<file path="src/rtl/game_pkg.sv">
// Shared definitions for the player-control front end and its consumers.
package game_pkg;

  // Number of slide switches; first_step sizes its inputs from this too.
  localparam int NUM_SW = 4;

  // Default debounce window: 10 ms at 25 MHz, and a counter wide enough to hold it.
  localparam int DEBOUNCE_CYC_DEF = 250000;
  localparam int CNT_W_DEF        = 18;

  // Default select auto-repeat timing: 0.5 s to first repeat, then every 0.2 s.
  localparam int REPEAT_DELAY_DEF  = 12500000;
  localparam int REPEAT_PERIOD_DEF = 5000000;

  // Per-channel debounce FSM encoding.
  typedef enum logic {
    STABLE  = 1'b0,
    QUALIFY = 1'b1
  } chan_state_e;

endpackage

</file>
<file path="src/rtl/debounce_channel.sv">
// One input channel: 2-flop synchroniser, then a qualify counter that only
// accepts a new level after DEBOUNCE_CYC consecutive cycles of disagreement.
// rise/fall are single-cycle pulses aligned with the level update.
module debounce_channel
  import game_pkg::*;
#(
  parameter int DEBOUNCE_CYC = DEBOUNCE_CYC_DEF,
  parameter int CNT_W        = CNT_W_DEF
) (
  input  logic clk25MHz,
  input  logic rst,
  input  logic din,
  output logic level,
  output logic rise,
  output logic fall
);

  localparam logic [CNT_W-1:0] CNT_LAST = CNT_W'(DEBOUNCE_CYC - 1);

  logic             sync1_q, sync2_q;
  chan_state_e      state_q, state_d;
  logic [CNT_W-1:0] cnt_q, cnt_d;
  logic             level_q, level_d;
  logic             rise_q, rise_d;
  logic             fall_q, fall_d;

  // Synchroniser: straight flop-to-flop, nothing in between.
  always_ff @(posedge clk25MHz) begin
    if (rst) begin
      sync1_q <= 1'b0;
      sync2_q <= 1'b0;
    end else begin
      sync1_q <= din;
      sync2_q <= sync1_q;
    end
  end

  // Next state: any return to the accepted level before the window closes
  // throws the qualification away; the compare bounds the counter.
  always_comb begin
    state_d = state_q;
    cnt_d   = cnt_q;
    level_d = level_q;
    rise_d  = 1'b0;
    fall_d  = 1'b0;
    case (state_q)
      STABLE: begin
        cnt_d = '0;
        if (sync2_q != level_q) begin
          state_d = QUALIFY;
          cnt_d   = CNT_W'(1);
        end
      end
      QUALIFY: begin
        if (sync2_q == level_q) begin
          state_d = STABLE;
          cnt_d   = '0;
        end else if (cnt_q == CNT_LAST) begin
          state_d = STABLE;
          cnt_d   = '0;
          level_d = sync2_q;
          rise_d  = sync2_q;
          fall_d  = ~sync2_q;
        end else begin
          cnt_d = cnt_q + CNT_W'(1);
        end
      end
      default: begin
        state_d = STABLE;
        cnt_d   = '0;
      end
    endcase
  end

  // State, counter, level and pulse registers.
  always_ff @(posedge clk25MHz) begin
    if (rst) begin
      state_q <= STABLE;
      cnt_q   <= '0;
      level_q <= 1'b0;
      rise_q  <= 1'b0;
      fall_q  <= 1'b0;
    end else begin
      state_q <= state_d;
      cnt_q   <= cnt_d;
      level_q <= level_d;
      rise_q  <= rise_d;
      fall_q  <= fall_d;
    end
  end

  assign level = level_q;
  assign rise  = rise_q;
  assign fall  = fall_q;

endmodule

</file>
<file path="src/rtl/input_conditioner.sv">
// Player-control front end: debounces NUM_SW switches plus the select button
// in the clk25MHz domain and produces clean levels and event pulses.
// Optional macro SELECT_REPEAT_EN adds auto-repeat pulses while select is held.
module input_conditioner
  import game_pkg::*;
#(
  parameter int NUM_SW        = game_pkg::NUM_SW,
  parameter int DEBOUNCE_CYC  = DEBOUNCE_CYC_DEF,
  parameter int CNT_W         = CNT_W_DEF,
  parameter int REPEAT_DELAY  = REPEAT_DELAY_DEF,
  parameter int REPEAT_PERIOD = REPEAT_PERIOD_DEF
) (
  input  logic              clk25MHz,
  input  logic              rst,
  input  logic [NUM_SW-1:0] switches,
  input  logic              select_button,
  output logic [NUM_SW-1:0] sw_stable,
  output logic [NUM_SW-1:0] sw_change,
  output logic              select_level,
  output logic              select_pulse
);

  localparam int NCH = NUM_SW + 1;  // top channel is the select button

  // Elaboration-time sanity on the timing parameters.
  if (DEBOUNCE_CYC < 2 || (2 ** CNT_W) <= DEBOUNCE_CYC) begin : g_bad_cnt
    $error("input_conditioner: CNT_W too narrow or DEBOUNCE_CYC < 2");
  end
  if (REPEAT_PERIOD < 1 || REPEAT_PERIOD > REPEAT_DELAY) begin : g_bad_rep
    $error("input_conditioner: need 1 <= REPEAT_PERIOD <= REPEAT_DELAY");
  end

  logic [NCH-1:0] din, lvl, rise, fall;
  logic           unused_sel_fall;

  assign din = {select_button, switches};

  for (genvar i = 0; i < NCH; i++) begin : g_ch
    debounce_channel #(
      .DEBOUNCE_CYC (DEBOUNCE_CYC),
      .CNT_W        (CNT_W)
    ) u_ch (
      .clk25MHz (clk25MHz),
      .rst      (rst),
      .din      (din[i]),
      .level    (lvl[i]),
      .rise     (rise[i]),
      .fall     (fall[i])
    );
  end

  assign sw_stable       = lvl[NUM_SW-1:0];
  assign sw_change       = rise[NUM_SW-1:0] | fall[NUM_SW-1:0];
  assign select_level    = lvl[NUM_SW];
  assign unused_sel_fall = fall[NUM_SW];  // release never generates a pulse

`ifdef SELECT_REPEAT_EN
  // hold_q counts cycles since the press pulse; it is reloaded after each
  // repeat so the next fire lands REPEAT_PERIOD cycles later.
  localparam int               HOLD_W      = $clog2(REPEAT_DELAY + 1);
  localparam logic [HOLD_W-1:0] HOLD_FIRE   = HOLD_W'(REPEAT_DELAY - 1);
  localparam logic [HOLD_W-1:0] HOLD_RELOAD = HOLD_W'(REPEAT_DELAY - REPEAT_PERIOD);

  logic [HOLD_W-1:0] hold_q, hold_d;
  logic              rep_q, rep_d;

  // Hold counter runs only while the debounced level is high; it is zero in
  // the press cycle, so a repeat can never coincide with the press pulse.
  always_comb begin
    hold_d = hold_q;
    rep_d  = 1'b0;
    if (!lvl[NUM_SW]) begin
      hold_d = '0;
    end else if (hold_q == HOLD_FIRE) begin
      hold_d = HOLD_RELOAD;
      rep_d  = 1'b1;
    end else begin
      hold_d = hold_q + HOLD_W'(1);
    end
  end

  // Hold counter and repeat pulse registers.
  always_ff @(posedge clk25MHz) begin
    if (rst) begin
      hold_q <= '0;
      rep_q  <= 1'b0;
    end else begin
      hold_q <= hold_d;
      rep_q  <= rep_d;
    end
  end

  assign select_pulse = rise[NUM_SW] | rep_q;
`else
  assign select_pulse = rise[NUM_SW];
`endif

endmodule

</file>
<file path="config.mk">
export PLATFORM = ihp-sg13g2
export DESIGN_NAME = input_conditioner
export DESIGN_NICKNAME = d
export VERILOG_FILES = /design/src/rtl/game_pkg.sv /design/src/rtl/debounce_channel.sv /design/src/rtl/input_conditioner.sv
export SDC_FILE = /design/constraint.sdc
export NUM_CORES = 1
export LEC_CHECK = 0
export ABC_AREA = 1
export BUFFER_PORTS_ARGS = -buffer_cell sg13g2_buf_2
export CAP_MARGIN = 20
export CORE_ASPECT_RATIO = 2
export CORE_MARGIN = 20
export CORE_UTILIZATION = 35
export DETAILED_ROUTE_END_ITERATION = 10
export SETUP_SLACK_MARGIN = 0.5
export SLEW_MARGIN = 20
export SYNTH_ARGS = -nofsm -noshare
export SYNTH_HDL_FRONTEND = slang
export SYNTH_SLANG_ARGS = --single-unit
</file>
<file path="constraint.sdc">
create_clock -name clk25MHz -period 3.05 [get_ports clk25MHz]
set_input_delay 0.4575 -clock clk25MHz [delete_from_list [all_inputs] [get_ports clk25MHz]]
set_output_delay 0.4575 -clock clk25MHz [all_outputs]
set_load 0.05 [all_outputs]
</file>
==> metrics.yaml, run 1 <==
timing:
  max_freq_ghz: 0.592
  rsz0062_at_grt: "false"
  hold_viol: 0
  worst_pin_slew_ns: 0.254
  fin_hold_ws_ns: 0.249
  period_needed_ns: 1.69
  fin_skew_ns: 0.00812
  final_max_slew_viol_count: 0
  maxSlewHeadroom: 0.899
  fin_crit_sh: 0.553
  drv_fanout: 1
  fin_tns_setup_ns: 0
  setup_viol: 0
layout:
  num-fill-cells: 1645
  areaGrowthSynthToFinish_pct: 26.2
  diodes: 0
  drive_gt1_frac: 0.121
  multi_input_area_um2: 3320
  ff_latch_area_um2: 5830
  stdcell_area_um2: 12300
  nets: 779
synthesis:
  yosys_most_used_dff: "dfrbpq_1"
  netlist.area_leader.share: 0.599
  syn-instance-count: 587
  synth_seq_cells: 119
  ys_warn_count: 1
  synthesis.area_um2: 9730
  ys_seq_area_frac: 0.599
  yosys.area.top_type: "dfrbpq_1"
  yosysMostFrequentCell: "dfrbpq_1"
  synth.distinct_cells: 27
  syn_avg_cell_area_um2: 16.6
  synthTopCellsByCount: "dfrbpq_1 (119), nor2_1 (116), inv_1 (87), nor3_1 (77), nand2_1 (37)"
  synth_area_leaders: "dfrbpq_1 (60%), nor2_1 (8.7%), nor3_1 (7.2%)"
placement:
  placed_area_um2: 10700
  dpl.hpwl_um: 10000
  finalWeightedCongestion: 0.478
  portBuffers: 16
cts:
  worstSkewPairLatency_ns: 0.37
  cts-root-buf: "buf_8"
  post_cts_resized: 0
  cts_buffer_depth: 3
  htree_num_levels: 5
  clk_pin_slew_worst_paths_ns: 0.02
  cts_tree: "done"
  numCtsBuffers: 49
  postCtsSetupRepairBufs: 0
  clock-sinks: 119
  hold_buffers: 0
die:
  fp.dieW_um: 158
  core_um2: 27100
  fp.dieH_um: 276
  num_rows: 61
  io_pins: 17
  die_area_um2: 43600
  initial_utilization: 0.359
  tapCellCount: 0
global_routing:
  grt_pass1_wl_um: 23200
  grtUsageTotal: 0.0464
  grt_pass1_vias: 4012
  antenna_found_initial: 0
  grt_max_degree: 17
  gr-total-overflow: 0
critical_path:
  startpoint: "g_ch[0].u_ch.cnt_q[0]"
  worstSetupPathType: "reg2reg"
  cp-start-kind: "flop"
  crit_buf_inv: 0
  crit_slowest_cell: "nand4_1"
  cp-end-kind: "flop"
  critical_path.cell_chain: "nand2_2 > nor3_2 > nand4_1 > nor3_2 > nand4_1 > nor3_2 > nand4_1 > a21oi_1"
  crit_family: "simple AND/OR/NAND/NOR gates"
  worstPathMaxFanout: 5
  rr_startpoint: "g_ch[0].u_ch.cnt_q[0]"
  required_ns: 3.29
  cpPeakStageDelay_ns: 0.24
  crit_arrival_ns: 1.93
hold_path:
  hp-start: "switches[1]"
  hold_path_class: "in2reg"
route:
  vias_per_cell: 5.07
  drt-initial-drc-count: 131
  first_pass_iters: 4
  drcViolationCount: 0
  drt.antenna.violating_nets: 0
  wl_um: 13600
  num_vias: 3953
  routedWlPerCell_um: 17.5
power_and_ir_drop:
  ir_drop_mv: 3.28
  finalPower_w: 0.00432
  p_leak_nw: 980
  cellPowerDensity_nw_per_um2: 352
status:
  violations: "max-fanout violations"
  status: "finished, violations left"
flow_run:
  maxCapViolCount: 0
stage by stage:
stage               instances  setup WS, ns  utilization
detailed placement        721          1.36        0.396
global route              779          1.15        0.453
CTS                       779          1.35        0.453
finish                    779          1.36        0.453
global placement          721          1.39        0.396
floorplan                 705          1.63            -
routing by layer:
layer,wire (um),vias to the layer above,part of all wire,track usage
Metal1,-,2265,-,-
Metal2,8520,1643,0.63,0.131
Metal3,4920,43,0.36,0.0614
Metal4,171,2,0.013,0
Metal5,6,-,0.00044,0
worst register-to-register path, stage delays in order (launching register included):
cell	delay (ns)
dfrbpq_1	0.20
nand2_2	0.07
nor3_2	0.16
nand4_1	0.22
nor3_2	0.18
nand4_1	0.24
nor3_2	0.21
nand4_1	0.17
a21oi_1	0.10
where the power goes:
group	total [W]	internal [W]	switching [W]
sequential	0.00213	0.00213	0.00000325
clock	0.00216	0.00156	0.000603
combinational	0.0000315	0.00000737	0.0000241
total	0.00432	0.00369	0.000630
worst paths after layout:
check                                               to  slack, ns  depth (start not counted)
worst min-delay path              g_ch[1].u_ch.sync1_q       0.25                          2
worst max register to register  g_ch[0].u_ch.cnt_q[17]       1.36                          8
worst min register to register    g_ch[2].u_ch.sync2_q       0.26                          1
worst max-delay path            g_ch[0].u_ch.cnt_q[17]       1.36                          8
cell families (layout without fill, tap and decap cells):
logic type	count (synthesis)	count (layout)	share of synthesized area
simple gates	322	322	0.294
flops	119	119	0.599
buf+inv	101	175	0.0591
compound gates	37	37	0.0367
xor+xnor	7	7	0.0104
other cells	1	119	0.000746
state kept, by name, summed over array words and instances (netlist names):
signal	count
g_ch.u_ch.cnt_q	90
g_ch.u_ch.fall	4
g_ch.u_ch.level	5
g_ch.u_ch.rise	5
g_ch.u_ch.state_q	5
g_ch.u_ch.sync1_q	5
g_ch.u_ch.sync2_q	5
final cells by class:
cell class                 instances  share of cell area
clock inverter                     9             0.00399
inverter                          88              0.0391
tie                              119              0.0703
timing repair buffer              29              0.0195
clock buffer                      49               0.122
sequential                       119               0.474
multi-input combinational        366               0.270
layout by cell type, fill, tap and decap left out, types with 2 or more instances in the layout:
cell / netlist / routed
buf_8: 0 / 33
and2_1: 5 / 5
tiehi: 1 / 119
nand3b_1: 5 / 5
nor2_2: 2 / 2
nor2_1: 116 / 116
o21ai_1: 9 / 9
inv_1: 87 / 96
nor3_2: 15 / 15
buf_1: 13 / 13
dfrbpq_1: 119 / 119
nor4_1: 6 / 6
nand3_1: 6 / 6
buf_16: 0 / 16
nor2b_1: 13 / 13
nand2_1: 37 / 37
a21oi_1: 22 / 22
or4_1: 2 / 2
xnor2_1: 6 / 6
buf_2: 0 / 16
nor2b_2: 3 / 3
nand2_2: 8 / 8
nor3_1: 77 / 77
a21o_1: 6 / 6
or2_1: 5 / 5
nand4_1: 20 / 20
No activity file was read; power rests on OpenSTA's default activity.
==> run 2: changes to the inputs <==
--- a/config.mk
+++ b/config.mk
@@ -5,7 +5,7 @@
 export SDC_FILE = /design/constraint.sdc
 export NUM_CORES = 1
 export LEC_CHECK = 0
-export ABC_AREA = 1
+export ABC_AREA = 0
 export BUFFER_PORTS_ARGS = -buffer_cell sg13g2_buf_2
 export CAP_MARGIN = 20
 export CORE_ASPECT_RATIO = 2
==> constraint.sdc (replaced) <==
create_clock -name clk25MHz -period 1.4 [get_ports clk25MHz]
set_input_delay 0.21 -clock clk25MHz [delete_from_list [all_inputs] [get_ports clk25MHz]]
set_output_delay 0.21 -clock clk25MHz [all_outputs]
set_load 0.05 [all_outputs]
==> metrics.yaml, run 2 <==
status:
  status: "finished, violations left"
  violations: "max-fanout violations"
global_routing:
  grtUsageTotal: 0.0561
  grt_pass1_wl_um: 30800
  grt_max_degree: 17
  grt_pass1_vias: 4857
  antenna_found_initial: 0
  gr-total-overflow: 0
route:
  drt-initial-drc-count: 291
  drcViolationCount: 0
  wl_um: 20200
  num_vias: 5117
  drt.antenna.violating_nets: 0
  vias_per_cell: 5.35
  routedWlPerCell_um: 21.1
  first_pass_iters: 4
timing:
  fin_tns_setup_ns: 0
  max_freq_ghz: 0.867
  worst_pin_slew_ns: 0.226
  setup_viol: 0
  hold_viol: 0
  drv_fanout: 1
  final_max_slew_viol_count: 0
  fin_skew_ns: 0.00700
  rsz0062_at_grt: "true"
  fin_crit_sh: 0.824
  maxSlewHeadroom: 0.910
  period_needed_ns: 1.15
  setup_ws_ns: 0.246
synthesis:
  syn_avg_cell_area_um2: 17.4
  synth_seq_cells: 119
  yosysMostFrequentCell: "dfrbpq_1"
  synthMuxAreaShare: 0.0215
  synthTopCellsByCount: "dfrbpq_1 (119), nor2_1 (75), xnor2_1 (57), nor3_1 (45), nor4_1 (41)"
  synth_comb_area_leader: "simple AND/OR/NAND/NOR gates"
  ys_warn_count: 1
  synthesis.area_um2: 11000
  syn-instance-count: 630
  yosys_most_used_dff: "dfrbpq_1"
  synth-simple-area-share: 0.266
  synth_compound_area_frac: 0.0190
  yosys.area.top_type: "dfrbpq_1"
  ys_seq_area_frac: 0.531
  synth-xor-area-share: 0.102
  netlist.area_leader.share: 0.531
  synth.distinct_cells: 31
  synth_area_leaders: "dfrbpq_1 (53%), xnor2_1 (7.5%), nor2_1 (5.0%)"
die:
  tapCellCount: 0
  fp.dieW_um: 165
  die_area_um2: 48000
  io_pins: 17
  num_rows: 65
  initial_utilization: 0.358
  fp.dieH_um: 291
  core_um2: 30700
cts:
  cts_buffer_depth: 3
  htree_num_levels: 5
  numCtsBuffers: 49
  cts-root-buf: "buf_8"
  clk_pin_slew_worst_paths_ns: 0.02
  worstSkewPairLatency_ns: 0.36
  cts_tree: "done"
  clock-sinks: 119
critical_path:
  r2r-end: "g_ch[1].u_ch.cnt_q[5]"
  r2r_cells: 7
  required_ns: 1.64
  cp-end-kind: "flop"
  crit_arrival_ns: 1.40
  ff2ff_setup_slack_ns: 0.25
  rr_startpoint: "g_ch[1].u_ch.cnt_q[3]"
  worstPathMaxFanout: 8
  cp-start-kind: "flop"
  worstSetupPathType: "reg2reg"
placement:
  dpl.hpwl_um: 12200
  finalWeightedCongestion: 0.472
  place_inst: 756
  place_ws_ns: 0.0970
  portBuffers: 16
layout:
  mostFrequentLayoutCells: "buf_1 (120), tiehi (119), dfrbpq_2 (71)"
  diodes: 0
  drive_gt1_frac: 0.346
  largest_reg_flops: 90
  areaGrowthSynthToFinish_pct: 47.1
  num-fill-cells: 1661
  nets: 952
  final_util: 0.527
  largest_register: "g_ch.u_ch.cnt_q"
  fin_cells: 956
  final_common_cell: "buf_1"
hold_path:
  hold_path_class: "in2reg"
  hp-start: "rst"
  min_to: "g_ch[0].u_ch.rise"
  min_path_cells: 2
power_and_ir_drop:
  finalPower_w: 0.00956
  internal_power_w: 0.00810
  ir_drop_mv: 15.3
  p_leak_nw: 1020
  p_seq_frac: 0.486
  cellPowerDensity_nw_per_um2: 592
  pwr-share-comb: 0.010
  sw_frac_of_total: 0.153
  pwr-share-clk: 0.504
  p_sw_w: 0.00146
flow_run:
  maxCapViolCount: 0
==> run 2: worst max-delay path, stage by stage, from the launching register on <==
cell	delay, ns
dfrbpq_2	0.18
nand4_1	0.17
buf_1	0.12
nor4_2	0.19
a21o_1	0.17
buf_2	0.09
buf_8	0.09
nor2_2	0.03
==> run 2: timing repair <==
item                       4_1_cts  5_1_grt
gates resized for setup        183       54
hold endpoints to repair         5        0
hold buffers                     5        0
setup endpoints to repair      105      106
setup buffers                  100       33
pin swaps                      100       65
==> run 2: worst max path at each step <==
| stage | start | cells past startpoint | to |
|---|---|---|---|
| 2_1_floorplan | g_ch[4].u_ch.cnt_q[0] | 8 | g_ch[4].u_ch.cnt_q[14] |
| 3_3_place_gp | g_ch[2].u_ch.cnt_q[0] | 5 | g_ch[2].u_ch.cnt_q[16] |
| 6_report | g_ch[1].u_ch.cnt_q[3] | 7 | g_ch[1].u_ch.cnt_q[5] |
| 4_1_cts | g_ch[1].u_ch.cnt_q[0] | 6 | g_ch[1].u_ch.cnt_q[16] |
| 5_1_grt | g_ch[1].u_ch.cnt_q[1] | 6 | g_ch[1].u_ch.level |
| 3_5_place_dp | g_ch[2].u_ch.cnt_q[0] | 5 | g_ch[2].u_ch.cnt_q[16] |
==> run 2: metal layers <==
layer | up-vias | wire [um] | track usage
Metal4 | 0 | 546 | 0
Metal5 | - | 0 | 0
Metal1 | 2752 | - | -
Metal2 | 2253 | 13300 | 0.169
Metal3 | 112 | 6310 | 0.0651
==> run 2: metrics by stage <==
stage / area (um^2) / hold slack, ns
6_report: 16200 / 0.0730
5_1_grt: 16200 / 0.0515
4_1_cts: 15600 / 0.0421
3_5_place_dp: 12200 / 0.248
3_3_place_gp: 12200 / 0.248
2_1_floorplan: 12400 / 0.246
==> run 2: cells by family (layout without fill, tap and decap cells) <==
family	count (synthesis)	count (layout)
other cells	1	119
flops	119	119
xor+xnor	77	77
mux	13	13
simple gates	317	317
compound gates	20	20
buf+inv	83	291
==> run 2: cell type report <==
| type | count | area (um^2) | share of cell area |
|---|---|---|---|
| flip-flops and latches | 119 | 5960 | 0.369 |
| multi-input cells | 427 | 5360 | 0.332 |
| repair buffers | 197 | 2220 | 0.137 |
| clock buffers | 53 | 1530 | 0.0949 |
| tie cells | 119 | 864 | 0.0534 |
| inverters | 32 | 176 | 0.0109 |
| clock inverters | 9 | 49.0 | 0.00303 |
==> run 2: power groups by stage <==
stage | registers [W] | logic, W | clock network (W)
finish | 0.00465 | 0.0000987 | 0.00482
global route | 0.00465 | 0.000113 | 0.00508
CTS | 0.00465 | 0.0000889 | 0.00486
detailed placement | 0.00468 | 0.0000742 | 0
global placement | 0.00468 | 0.0000732 | 0
floorplan | 0.00467 | 0.0000663 | 0
==> run 3: changes to the inputs <==
==> constraint.sdc (replaced) <==
create_clock -name clk25MHz -period 1.2 [get_ports clk25MHz]
set_input_delay 0.18 -clock clk25MHz [delete_from_list [all_inputs] [get_ports clk25MHz]]
set_output_delay 0.18 -clock clk25MHz [all_outputs]
set_load 0.05 [all_outputs]
==> metrics.yaml, run 3 (synthesized netlist as in run 2, its figures left out) <==
status:
  status: "finished, violations left"
  violations: "max-fanout violations"
global_routing:
  grt_pass1_wl_um: 29700
  grt_pass1_vias: 4742
  antenna_found_initial: 0
  grtUsageTotal: 0.0532
  gr-total-overflow: 0
  grt_max_degree: 17
cts:
  clock-sinks: 119
  cts_tree: "done"
  clk_pin_slew_worst_paths_ns: 0.02
  cts-root-buf: "buf_8"
  htree_num_levels: 5
  cts_buffer_depth: 3
  numCtsBuffers: 49
  worstSkewPairLatency_ns: 0.37
timing:
  final_max_slew_viol_count: 0
  max_freq_ghz: 0.875
  fin_skew_ns: 0.00950
  hold_viol: 0
  rsz0062_at_grt: "true"
  maxSlewHeadroom: 0.907
  fin_crit_sh: 0.952
  setup_viol: 0
  drv_fanout: 1
  worst_pin_slew_ns: 0.232
  period_needed_ns: 1.14
layout:
  stdcell_area_um2: 16000
  final_common_cell: "buf_1"
  areaGrowthSynthToFinish_pct: 45.8
  nets: 955
  num-fill-cells: 1703
  drive_gt1_frac: 0.323
  diodes: 0
  mostFrequentLayoutCells: "buf_1 (124), tiehi (119), dfrbpq_1 (68)"
  largest_register: "g_ch.u_ch.cnt_q"
  largest_reg_flops: 90
  fin_cells: 958
critical_path:
  ff2ff_setup_slack_ns: 0.06
  cp-start-kind: "flop"
  worstSetupPathType: "reg2reg"
  worstPathMaxFanout: 5
  crit_arrival_ns: 1.37
  r2r_cells: 6
  rr_startpoint: "g_ch[0].u_ch.cnt_q[0]"
  r2r-end: "g_ch[0].u_ch.cnt_q[16]"
  required_ns: 1.43
  cp-end-kind: "flop"
placement:
  dpl.hpwl_um: 12100
  place_inst: 786
  portBuffers: 16
  finalWeightedCongestion: 0.482
  placed_area_um2: 12600
hold_path:
  hold_path_class: "in2reg"
  min_to: "g_ch[0].u_ch.cnt_q[0]"
  min_path_cells: 5
  hp-start: "rst"
die:
  num_rows: 65
  fp.dieW_um: 165
  tapCellCount: 0
  fp.dieH_um: 291
  io_pins: 17
  initial_utilization: 0.358
  core_um2: 30700
  die_area_um2: 48000
route:
  routedWlPerCell_um: 20.1
  first_pass_iters: 4
  drt-initial-drc-count: 285
  drt.antenna.violating_nets: 0
  num_vias: 4977
  drcViolationCount: 0
  vias_per_cell: 5.20
  wl_um: 19200
power_and_ir_drop:
  finalPower_w: 0.0111
  p_leak_nw: 1020
  cellPowerDensity_nw_per_um2: 695
  ir_drop_mv: 8.73
flow_run:
  maxCapViolCount: 0
run 3: worst max-delay path, cell delays in order, from the launching register on:
cell and delay, ns:
dfrbpq_2 0.19, nand4_1 0.14, buf_4 0.13, buf_2 0.08, nor4_2 0.18, mux2_1 0.21
nor4_2 0.08
run 3: cell type report:
type / count / area, um^2 / share of cell area
clock buffers: 52 / 1530 / 0.0953
multi-input cells: 427 / 5320 / 0.332
clock inverters: 9 / 49.0 / 0.00306
repair buffers: 200 / 2160 / 0.135
tie cells: 119 / 864 / 0.0539
flip-flops and latches: 119 / 5920 / 0.370
inverters: 32 / 176 / 0.0110
run 3: report_power, final:
part / internal (W) / switching (W)
Sequential: 0.00541 / 0.00000979
Clock: 0.00399 / 0.00158
Combinational: 0.0000430 / 0.0000794
Total: 0.00945 / 0.00167
run 3: worst max-delay path by stage:
| stage | from | to | depth (start not counted) |
|---|---|---|---|
| after floorplan | g_ch[4].u_ch.cnt_q[0] | g_ch[4].u_ch.cnt_q[14] | 8 |
| after global placement | g_ch[4].u_ch.cnt_q[4] | g_ch[4].u_ch.cnt_q[11] | 5 |
| after detailed placement | g_ch[4].u_ch.cnt_q[4] | g_ch[4].u_ch.cnt_q[11] | 5 |
| after CTS | g_ch[0].u_ch.cnt_q[1] | g_ch[0].u_ch.cnt_q[15] | 5 |
| after global routing | g_ch[1].u_ch.cnt_q[3] | g_ch[1].u_ch.rise | 5 |
| final | g_ch[0].u_ch.cnt_q[0] | g_ch[0].u_ch.cnt_q[16] | 6 |
run 3: repair_timing:
action                                  in CTS  in global routing
gates resized for setup                    131                 53
setup buffers                               63                 43
pin swaps                                   67                 35
hold endpoints to repair                     5                  0
hold buffers                                 5                  0
endpoints found under the setup margin     115                117
run 3: stage by stage:
step,TNS [ns],utilization,worst slack (ns),hold slack (ns)
floorplan,0,-,0.104,0.245
global placement,0,0.411,0.0507,0.248
detailed placement,0,0.411,0.0234,0.252
CTS,0,0.502,0.0962,0.133
global route,-0.114,0.522,-0.0262,0.177
finish,0,0.522,0.0575,0.170
run 3: routing by layer:
layer	vias up	global-route usage	wire (um)	share of wire
Metal1	2756	-	-	-
Metal2	2147	0.158	12400	0.65
Metal3	74	0.0634	6260	0.33
Metal4	0	0.000549	531	0.028
Metal5	-	0	0	0
